<file path="src/rtl/vga_pkg.sv">
// vga_pkg: 640x480@60 timing constants, RGB565 bar colours and the coordinate type
// shared by vga_timing_ctrl.
package vga_pkg;
  typedef logic [9:0] coord_t;
  localparam coord_t H_SYNC      = 10'd96;
  localparam coord_t H_BACK      = 10'd48;
  localparam coord_t H_ACTIVE    = 10'd640;
  localparam coord_t H_FRONT     = 10'd16;
  localparam coord_t V_SYNC      = 10'd2;
  localparam coord_t V_BACK      = 10'd33;
  localparam coord_t V_ACTIVE    = 10'd480;
  localparam coord_t V_FRONT     = 10'd10;
  localparam coord_t H_TOTAL     = H_SYNC + H_BACK + H_ACTIVE + H_FRONT;
  localparam coord_t V_TOTAL     = V_SYNC + V_BACK + V_ACTIVE + V_FRONT;
  localparam coord_t H_LAST      = H_TOTAL - 10'd1;
  localparam coord_t V_LAST      = V_TOTAL - 10'd1;
  localparam coord_t H_ACT_START = H_SYNC + H_BACK;
  localparam coord_t H_ACT_END   = H_ACT_START + H_ACTIVE;
  localparam coord_t V_ACT_START = V_SYNC + V_BACK;
  localparam coord_t V_ACT_END   = V_ACT_START + V_ACTIVE;
  localparam coord_t BAR_W       = 10'd80;
  localparam logic [15:0] C_WHITE   = 16'hFFFF;
  localparam logic [15:0] C_YELLOW  = 16'hFFE0;
  localparam logic [15:0] C_CYAN    = 16'h07FF;
  localparam logic [15:0] C_GREEN   = 16'h07E0;
  localparam logic [15:0] C_MAGENTA = 16'hF81F;
  localparam logic [15:0] C_RED     = 16'hF800;
  localparam logic [15:0] C_BLUE    = 16'h001F;
  localparam logic [15:0] C_BLACK   = 16'h0000;
  localparam logic [15:0] BAR_COLORS [8] =
    '{C_WHITE, C_YELLOW, C_CYAN, C_GREEN, C_MAGENTA, C_RED, C_BLUE, C_BLACK};

  function automatic logic [15:0] bar_color(input logic [2:0] idx);
    return BAR_COLORS[idx];
  endfunction
endpackage

</file>
<file path="src/rtl/vga_timing_ctrl_sync_2ff.sv">
// sync_2ff: two-flop synchroniser for one asynchronous level signal.
module sync_2ff (
  input  logic clk,
  input  logic rst,
  input  logic i_d,
  output logic o_q
);
  logic r_meta;

  always_ff @(posedge clk)
    if (rst) {o_q, r_meta} <= 2'b00;
    else     {o_q, r_meta} <= {r_meta, i_d};
endmodule

</file>
<file path="src/rtl/vga_timing_ctrl.sv">
// vga_timing_ctrl: 640x480@60 VGA timing generator with a 2-stage output pipeline.
// Define VGA_TEST_PATTERN_EN to replace pix_data with 8 vertical colour bars.
module vga_timing_ctrl
  import vga_pkg::*;
(
  input  logic        sys_clk,
  input  logic        sys_rst,
  input  logic        locked,
  input  logic [15:0] pix_data,
  output logic        pix_req,
  output logic [9:0]  pix_x,
  output logic [9:0]  pix_y,
  output logic        hsync,
  output logic        vsync,
  output logic        rgb_de,
  output logic [15:0] rgb,
  output logic        frame_start
);
  logic   w_run;
  coord_t r_cnt_h, r_cnt_v;
  logic   r_hs1, r_vs1, r_org1;
  logic   w_h_sync, w_v_sync, w_act;

  sync_2ff u_sync (.clk(sys_clk), .rst(sys_rst), .i_d(locked), .o_q(w_run));

  assign w_h_sync = r_cnt_h < H_SYNC;
  assign w_v_sync = r_cnt_v < V_SYNC;
  assign w_act    = r_cnt_h >= H_ACT_START && r_cnt_h < H_ACT_END &&
                    r_cnt_v >= V_ACT_START && r_cnt_v < V_ACT_END;

  // Losing lock drops the whole pipeline so a relock always begins a fresh frame.
  always_ff @(posedge sys_clk) begin
    if (sys_rst || !w_run) begin
      r_cnt_h     <= '0;
      r_cnt_v     <= '0;
      r_hs1       <= 1'b0;
      r_vs1       <= 1'b0;
      r_org1      <= 1'b0;
      pix_req     <= 1'b0;
      pix_x       <= '0;
      pix_y       <= '0;
      hsync       <= 1'b1;
      vsync       <= 1'b1;
      rgb_de      <= 1'b0;
      frame_start <= 1'b0;
    end else begin
      r_cnt_h     <= (r_cnt_h == H_LAST) ? '0 : r_cnt_h + 1'b1;
      if (r_cnt_h == H_LAST) r_cnt_v <= (r_cnt_v == V_LAST) ? '0 : r_cnt_v + 1'b1;
      r_hs1       <= w_h_sync;
      r_vs1       <= w_v_sync;
      r_org1      <= r_cnt_h == '0 && r_cnt_v == '0;
      pix_req     <= w_act;
      pix_x       <= w_act ? r_cnt_h - H_ACT_START : '0;
      pix_y       <= w_act ? r_cnt_v - V_ACT_START : '0;
      hsync       <= !r_hs1;
      vsync       <= !r_vs1;
      rgb_de      <= pix_req;
      frame_start <= r_org1;
    end
  end

`ifdef VGA_TEST_PATTERN_EN
  logic [2:0] w_bar, r_bar;
  logic       w_unused_pix;
  assign w_bar        = 3'(pix_x / BAR_W);
  assign w_unused_pix = ^pix_data;
  always_ff @(posedge sys_clk) r_bar <= (sys_rst || !w_run) ? '0 : w_bar;
  assign rgb = rgb_de ? bar_color(r_bar) : '0;
`else
  assign rgb = rgb_de ? pix_data : '0;
`endif
endmodule
</file>
<file path="config.mk">
export PLATFORM = ihp-sg13g2
export DESIGN_NAME = vga_timing_ctrl
export DESIGN_NICKNAME = d
export VERILOG_FILES = /design/src/rtl/vga_pkg.sv /design/src/rtl/vga_timing_ctrl_sync_2ff.sv /design/src/rtl/vga_timing_ctrl.sv
export SDC_FILE = /design/constraint.sdc
export NUM_CORES = 1
export LEC_CHECK = 0
export BUFFER_PORTS_ARGS = -buffer_cell sg13g2_buf_2
export CELL_PAD_IN_SITES_DETAIL_PLACEMENT = 1
export CELL_PAD_IN_SITES_GLOBAL_PLACEMENT = 2
export CORE_MARGIN = 20
export CORE_UTILIZATION = 25
export DETAILED_ROUTE_END_ITERATION = 16
export PLACE_DENSITY = 0.74
export SLEW_MARGIN = 30
export SYNTH_ARGS = -nofsm -noshare
export SYNTH_HDL_FRONTEND = slang
export SYNTH_SLANG_ARGS = --single-unit
</file>
<file path="constraint.sdc">
create_clock -name sys_clk -period 1 [get_ports sys_clk]
set_input_delay 0.05 -clock sys_clk [delete_from_list [all_inputs] [get_ports sys_clk]]
set_output_delay 0.05 -clock sys_clk [all_outputs]
set_load 0.005 [all_outputs]
</file>
==> metrics.txt, run 1 <==
Rel. slew slack just over 90%; nets 426; most used flip-flop cell after synthesis dfrbpq_1; I/O pin cnt 60; maximum capacitance violations 0; outcome complete, but fails checks; post-synthesis mux area share 0%; Max Clock Skew 6.69 ps; Power Density 604 nW/um^2; initial DRC count 74; die width 168 um; Compound-Gate Fraction of Synth Area roughly 2.6%; CTS tree built; min-delay worst type in -> reg; vias per inst 4.67; Power Internal about 0.003 W; Yosys top cell by area dfrbpq_1; f_max 836 MHz; Initial Util ~26%; Ys Warns 1; fraction of synthesized cell area in xor and xnor cells 9.50%; top-count cell post-synth dfrbpq_1; clock transition at the registers of the reported paths 50 ps; Post-DP HPWL between 6000 and 7000 um; H-tree depth 3; endpoint class of the critical path flop; GRT Util Overall 4.34%; Synth-to-Final Area Change 42.4%; largest family of logic cells by synthesized area simple AND/OR/NAND/NOR gates; syn avg cell area between 15 and 20 um^2; Skew-Pair Late Insertion Delay 240 ps; max-fanout violation count 0; logic gate share of total power 2.0%; Slew Viols, Final 0; worst slew pin tran 194 ps; row count 33; RSZ-0062 raised after global routing yes; die area 28400 um^2; Simple-Gate Fraction of Synth Area 25.0%; Post-Synthesis Cells between 200 and 250; Num CTS Buffers 9; PnR worst setup slack -196 ps; vias 1918; Port Buf Inserts 59; Peak VDD IR 6.35 mV; CTS sink cnt 50; Synth top area share 59.4%; crit path DAT 1310 ps; Max clock buf depth 2; antenna-violating nets left 0; WS Path Type reg -> reg; clock power share 22.1%; Metal3 wire length 3860 um; sequential area share after synthesis 59.4%; Synth top cells by count dfrbpq_1 (50), nor2_1 (38), and2_1 (26); grt total ovfl 0; Metal4 wire length 30 um; fin cells 411; violated checks setup timing; fin util a little under two fifths; Tmin final 1200 ps; largest cells by area after synthesis dfrbpq_1 (59%), nor2_1 (6.7%), and2_1 (5.7%); core area 16000 um^2; max layer used Metal4; well-tap cell count 0; ant diodes 0; final setup TNS -5480 ps; Psw 0.000475 W; layout filler cell count 1168; fraction of layout cells with a size suffix above 1 29.2%; # DRC 0; pre-CTS WS -177 ps; antenna violations before repair 0; Lkg Pwr 619 nW; clk root buf buf_4; final setup violation count 36; CP max FO 6; share of power burned in registers around 76%; largest net degree at the start of global routing 9; first-pass GRT wire length 13800 um; Metal2 WL 4850 um; Distinct cells, synth 30; vias in the first global route 2092; crit path launch type flop; fin crit share 120%; WL final 8740 um; Die Y 168 um; routed length per instance 21.3 um; DRT Pass-1 Iters 4; RePlAce Congestion 0.600; Crit path required time 1110 ps; Seq cells post-synth 50; placed insts 380; Final Hold Viols 0; synthesized area a little over 4000 um^2; switch share 13.4%
-- metrics by stage --
step / hold slack, ps / cell area (um^2) / total power [W]
4_1_cts: 136 / 5790 / 0.00359
5_1_grt: 105 / 5880 / 0.00367
3_5_place_dp: 191 / 5450 / 0.00279
2_1_floorplan: 103 / 4540 / 0.00276
3_3_place_gp: 191 / 5450 / 0.00279
6_report: 87.2 / 5880 / 0.00355
-- flip-flops by register name (all words and copies together), names as in the netlist --
signal / count
pix_x: 10
pix_y: 10
r_cnt_h: 10
r_cnt_v: 10
frame_start: 1
hsync: 1
pix_req: 1
r_hs1: 1
r_org1: 1
r_vs1: 1
rgb_de: 1
u_sync.o_q: 1
u_sync.r_meta: 1
vsync: 1
-- power groups by stage --
stage	Combinational, W	Clock (W)	Sequential (W)
floorplan	0.0000294	0	0.00273
global placement	0.0000605	0	0.00273
detailed placement	0.0000614	0	0.00273
CTS	0.0000663	0.000830	0.00269
global route	0.0000798	0.000903	0.00269
finish	0.0000695	0.000785	0.00270
-- cell usage in the layout, fill, tap and decap left out, drive strengths merged, types with 2 or more instances in the layout --
master | netlist | final
nand4 | 4 | 4
xor2 | 13 | 13
tiehi | 1 | 50
or4 | 2 | 2
inv | 7 | 13
nor3 | 4 | 4
xnor2 | 14 | 14
nand2b | 4 | 4
and4 | 4 | 4
nand3 | 8 | 8
dlygate4sd3 | 0 | 2
nand2 | 9 | 9
dfrbpq | 50 | 50
and2 | 26 | 26
nor2b | 7 | 7
o21ai | 5 | 5
buf | 7 | 143
nor2 | 40 | 40
nor4 | 5 | 5
a21oi | 3 | 3
-- per-layer routing --
metal / up-vias / track usage, %
Metal4: 0 / 0
Metal5: - / 0
Metal2: 826 / 11.2
Metal1: 1082 / -
Metal3: 10 / 6.71
-- layout make-up --
cell class	instances	area (um^2)	share of cell area, %
sequential	50	2460	41.9
tie	51	370	6.30
multi-input combinational	152	1620	27.6
clock inverter	6	32.7	0.556
clock buffer	9	131	2.22
inverter	7	43.5	0.741
timing repair buffer	136	1220	20.7
-- path summary, 6_finish.rpt --
check	start	to	slack (ps)	depth (start not counted)
setup / recovery	r_cnt_h[4]	pix_x[7]	-200	7
hold / removal	sys_rst	r_cnt_h[8]	90	4
setup reg to reg	r_cnt_h[4]	pix_x[7]	-200	7
hold reg to reg	r_vs1	vsync	250	1
-- kinds of logic (layout without fill, tap and decap cells) --
logic type | after synthesis | count (layout)
buffers and inverters | 14 | 158
other | 2 | 51
DFF | 50 | 50
AOI/OAI and AO/OA | 10 | 10
xor gates and xnor gates | 27 | 27
and+or+nand+nor | 115 | 115
-- worst max-delay path, cell delays in order, from the launching register on --
cell	delay [ps]
dfrbpq_2	200
nor3_2	150
nand2b_1	100
a221oi_1	170
nand3_1	180
buf_4	130
buf_4	80
nor3_2	60
-- repair_timing --
action	in CTS	in global routing
resized for setup	12	16
endpoints found under the hold margin	2	0
setup buffers	12	4
endpoints found under the setup margin	37	39
pin swaps	14	3
hold buffers	2	0
Note: power is estimated with default switching activity, not from simulation.
==> inputs of run 2 (changes only) <==
Settings changed: CAP_MARGIN from default to 0, RECOVER_POWER from default to 50.
==> run 2 against run 1 <==
The run still ends with setup timing unresolved. Critical path depth unchanged. Combinational power down 1%. Largest cell class unchanged. Critical endpoint is now pix_y[2]. Die area unchanged. Via count down 0.16%. Worst setup slack worse by 2.2 ps. First-iteration DRC count up 15%. Global-route usage unchanged. Sequential power about the same.
==> metrics.txt, run 2 (synthesized netlist as in run 1, its figures left out) <==
outcome complete, but fails checks; violated checks setup timing; RePlAce Congestion 0.600 (unchanged); crit path launch type flop; most frequent cells in the layout buf_1 (84), tiehi (50), buf_2 (43); fin util 36.5% (-0.28 points); Slew Viols, Final 0 (unchanged); grt total ovfl 0 (unchanged); CP max FO 6 (unchanged); clk root buf buf_4; placed insts 380 (unchanged); RSZ-0062 raised after global routing yes; layout filler cell count 1177 (+0.77%); well-tap cell count 0 (unchanged); most common cell after layout, fill and taps aside buf_1; antenna violations before repair 0 (unchanged); # DRC 0 (unchanged); f_max 834 MHz (-0.19%); CTS tree built; fin cells 411 (unchanged); final setup TNS -5480 ps (-6.09 ps); Max clock buf depth 2 (unchanged); die area 28400 um^2 (unchanged); vias 1915 (-0.16%); pre-CTS WS -177 ps (unchanged); ant diodes 0 (unchanged); Skew-Pair Late Insertion Delay 230 ps (about the same); WS Path Type reg -> reg; Crit path required time 1110 ps (about the same); worst slew pin tran 194 ps (+0.00143 ps); first-pass GRT wire length 13800 um (unchanged); Die Y 168 um (unchanged); Max Clock Skew 6.63 ps (-0.0600 ps); GRT Max-Usage Layer Metal2; WL final 8680 um (-0.74%); row count 33 (unchanged); Synth-to-Final Area Change 41.3%; largest net degree at the start of global routing 9 (unchanged); final setup violation count 36 (unchanged); Metal4 global-route usage 0% (unchanged); max-fanout violation count 0 (unchanged); I/O pin cnt 60 (unchanged); routed length per instance 21.1 um (-0.74%); initial DRC count 85 (+15%); die width 168 um (unchanged); crit path DAT 1300 ps (about the same); nets 426 (unchanged); min-delay worst type in -> reg; maximum capacitance violations 0 (unchanged); Num CTS Buffers 9 (unchanged); fraction of layout cells with a size suffix above 1 23.1% (-6.1 points); Power Density 608 nW/um^2 (+0.59%); Metal2 Usage GRT 11.2% (unchanged); Worst Hold Slack 107 ps (+19.7 ps); R2R Setup Slk -200 ps (about the same); Initial Util 25.8% (unchanged); PnR worst setup slack -198 ps (-2.25 ps); core area 16000 um^2 (unchanged); Final Hold Viols 0 (unchanged); Tmin final 1200 ps (+2.25 ps); Peak VDD IR 4.23 mV (-33%); vias per inst 4.66 (-0.16%); GRT Util Overall 4.34% (unchanged); clock transition at the registers of the reported paths 50 ps (about the same); vias in the first global route 2092 (unchanged); Rel. slew slack 92.3% (unchanged); DRT Pass-1 Iters 4 (unchanged); CTS sink cnt 50 (unchanged); endpoint class of the critical path flop; H-tree depth 3 (unchanged); antenna-violating nets left 0 (unchanged); grt Metal3 use 6.71% (unchanged); Port Buf Inserts 59 (unchanged); Lkg Pwr 619 nW (about the same); Post-DP HPWL 6960 um (unchanged); fin crit share 120% (+0.22 points)
run 2: repair_timing:
item | in CTS | in global routing
hold endpoints to repair | 2 | 0
endpoints found under the setup margin | 37 | 39
resized for setup | 12 | 16
setup buffers | 12 | 4
pin swaps | 14 | 3
hold buffers | 2 | 0
run 2: report_power, final:
group / total (W) / internal (W) / switching [W]
logic: 0.0000685 / 0.0000302 / 0.0000383
clock network: 0.000779 / 0.000350 / 0.000429
registers: 0.00270 / 0.00269 / 0.00000189
total: 0.00354 / 0.00307 / 0.000469
run 2: worst paths after layout:
path	start	endpoint	cells past startpoint
worst max-delay path	r_cnt_h[4]	pix_y[2]	7
worst min-delay path	sys_rst	r_cnt_h[8]	4
worst max register to register	r_cnt_h[4]	pix_y[2]	7
worst min register to register	r_vs1	vsync	1
run 2: layout make-up:
| cell class | count | area, um^2 | share of cell area (%) |
|---|---|---|---|
| clock inverter | 6 | 32.7 | 0.560 |
| clock buffer | 9 | 131 | 2.24 |
| multi-input combinational | 152 | 1620 | 27.8 |
| inverter | 7 | 43.5 | 0.747 |
| sequential | 50 | 2460 | 42.3 |
| timing repair buffer | 136 | 1170 | 20.1 |
| tie | 51 | 370 | 6.35 |
run 2: worst max-delay path, stage by stage, from the launching register on:
cell	delay [ps]
dfrbpq_2	200
nor3_2	150
nand2b_1	100
a221oi_1	170
nand3_1	180
buf_4	130
buf_2	80
a21oi_2	60
run 2: layer usage:
metal | part of all wire, % | wire length, um | up-vias
Metal3 | 44 | 3840 | 13
Metal2 | 55 | 4760 | 821
Metal5 | 0 | 0 | -
Metal1 | - | - | 1081
Metal4 | 0.92 | 80 | 0
run 2: stage by stage:
stage | power, W | cell area [um^2]
3_5_place_dp | 0.00279 | 5450
6_report | 0.00354 | 5830
5_1_grt | 0.00367 | 5830
3_3_place_gp | 0.00279 | 5450
2_1_floorplan | 0.00276 | 4540
4_1_cts | 0.00359 | 5790
==> inputs of run 3 (changes only) <==
Settings changed: TNS_END_PERCENT from default to 20.
==> run 3 against run 2 <==
The run still ends with setup timing unresolved. Core utilization grew 0.30 points. Count of clock-buffer cells in the layout up 1. Fmax grew 4.1%. Worst hold slack got worse by 82 ps. Critical path depth grew 1. Combinational power fell by 2%. Register-to-register slack improved by 50 ps.
==> metrics.txt, run 3 (synthesized netlist as in run 1, its figures left out) <==
outcome complete, but fails checks; violated checks setup timing; # DRC 0 (unchanged); final setup TNS -2690 ps (+2800 ps); I/O pin cnt 60 (unchanged); antenna-violating nets left 0 (unchanged); final setup violation count 31 (-14%); Max Clock Skew 7.54 ps (+0.915 ps); Tmin final 1150 ps (-47.5 ps); WL final 8600 um (-0.92%); Port Buf Inserts 59 (unchanged); crit path DAT 1270 ps (-30 ps); Final Hold Viols 0 (unchanged); PnR worst setup slack -151 ps (+47.5 ps); clock transition at the registers of the reported paths 50 ps (about the same); Post-DP HPWL 6990 um (+0.38%); nets 419 (-1.6%); Crit path required time 1120 ps (about the same); vias 1903 (-0.63%); RSZ-0062 raised after global routing yes; H-tree depth 3 (unchanged); DRT Pass-1 Iters 4 (unchanged); Max clock buf depth 2 (unchanged); vias per inst 4.70 (+0.85%); Skew-Pair Late Insertion Delay 240 ps (about the same); crit path launch type flop; Initial Util 25.8% (unchanged); WS Path Type reg -> reg; Power Density 607 nW/um^2 (-0.13%); max-fanout violation count 0 (unchanged); fin cells 405 (-1.5%); routed length per instance 21.2 um (+0.55%); Num CTS Buffers 9 (unchanged); Synth-to-Final Area Change 42.5%; layout filler cell count 1177 (unchanged); worst slew pin tran 195 ps (+0.603 ps); die area 28400 um^2 (unchanged); placed insts 380 (unchanged); initial DRC count 60 (-29%); Lkg Pwr 620 nW (+0.17%); Area after DPL 5400 um^2 (-1.0%); min-delay worst type in -> reg; core area 16000 um^2 (unchanged); antenna violations before repair 0 (unchanged); first-pass GRT wire length 13700 um (-1.4%); GRT Util Overall 4.28% (-0.063 points); Die Y 168 um (unchanged); most common cell after layout, fill and taps aside buf_1; RePlAce Congestion 0.586 (-2.3%); largest net degree at the start of global routing 9 (unchanged); clk root buf buf_4; most frequent cells in the layout buf_1 (77), tiehi (50), dfrbpq_1 (42), buf_2 (42), nor2_1 (31); Crit path largest cell delay 200 ps (about the same); CP max FO 8 (+2); ant diodes 0 (unchanged); die width 168 um (unchanged); Buf/Inv on CP 3 (+1); fin crit share 115% (-4.8 points); CP top delay family simple AND/OR/NAND/NOR gates; fraction of layout cells with a size suffix above 1 22.2% (-0.89 points); Rel. slew slack 92.2% (about the same); Peak VDD IR 8.53 mV (+100%); CTS tree built; CP Cell Sequence nor3_2 -> nand2b_1 -> a221oi_1 -> nand3_1 -> buf_4 -> buf_16 -> buf_8 -> nor2_2; Pwr Total 0.00357 W (+0.68%); cell area after layout 5880 um^2 (+0.81%); vias in the first global route 2087 (-0.24%); slowest cell on the critical path dfrbpq_2; f_max 869 MHz (+4.1%); grt total ovfl 0 (unchanged); endpoint class of the critical path flop; row count 33 (unchanged); maximum capacitance violations 0 (unchanged); well-tap cell count 0 (unchanged); Slew Viols, Final 0 (unchanged); CTS sink cnt 50 (unchanged)
run 3: cell types whose count changed in the layout (fill, tap and decap cells not counted), sizes merged:
cell         change
dlygate4sd3      -1
buf              -5
run 3: report_power, final:
group	total, W	switching (W)	internal [W]
Combinational	0.0000672	0.0000385	0.0000287
Sequential	0.00269	0.00000174	0.00269
Clock	0.000805	0.000444	0.000361
Total	0.00357	0.000484	0.00308
run 3: repair_timing:
item | CTS | global route
setup buffers | 5 | 3
endpoints found under the hold margin | 1 | 0
resized for setup | 15 | 23
hold buffers | 1 | 0
setup endpoints to repair | 37 | 39
pin swaps | 18 | 6
run 3: metal layers:
layer / vias up / routed length [um] / track usage [%]
Metal5: - / 0 / 0
Metal4: 0 / 154 / 0
Metal3: 20 / 3770 / 6.62
Metal2: 814 / 4680 / 11.0
Metal1: 1069 / - / -
run 3: final cells by class:
type / count / area (um^2) / area share, %
Tie cell: 51 / 370 / 6.30
Timing Repair Buffer: 129 / 1260 / 21.5
Multi-Input combinational cell: 152 / 1570 / 26.7
Clock buffer: 10 / 138 / 2.35
Inverter: 7 / 39.9 / 0.679
Clock inverter: 6 / 32.7 / 0.556
Sequential cell: 50 / 2460 / 41.9
run 3: worst reg2reg max path, stage delays in order (launching register included):
cell and delay [ps]:
dfrbpq_2 200, nor3_2 160, nand2b_1 90, a221oi_1 160, nand3_1 120, buf_4 110, buf_16 90, buf_8 70
nor2_2 50
run 3: worst paths after layout:
kind | startpoint | end | slack [ps] | cells past startpoint
worst min-delay path | sys_rst | u_sync.r_meta | 30 | 3
worst max register to register | r_cnt_h[5] | pix_y[1] | -150 | 8
worst max-delay path | r_cnt_h[5] | pix_y[1] | -150 | 8
worst min register to register | r_hs1 | hsync | 260 | 1
run 3: stage by stage:
stage / setup WS [ps] / hold WS (ps) / utilization (%)
6_report: -151 / 25.0 / 36.8
5_1_grt: -236 / 8.38 / 36.8
4_1_cts: -135 / 11.2 / 35.6
3_5_place_dp: -144 / 207 / 33.8
3_3_place_gp: -125 / 207 / 33.8
2_1_floorplan: -56.7 / 103 / -
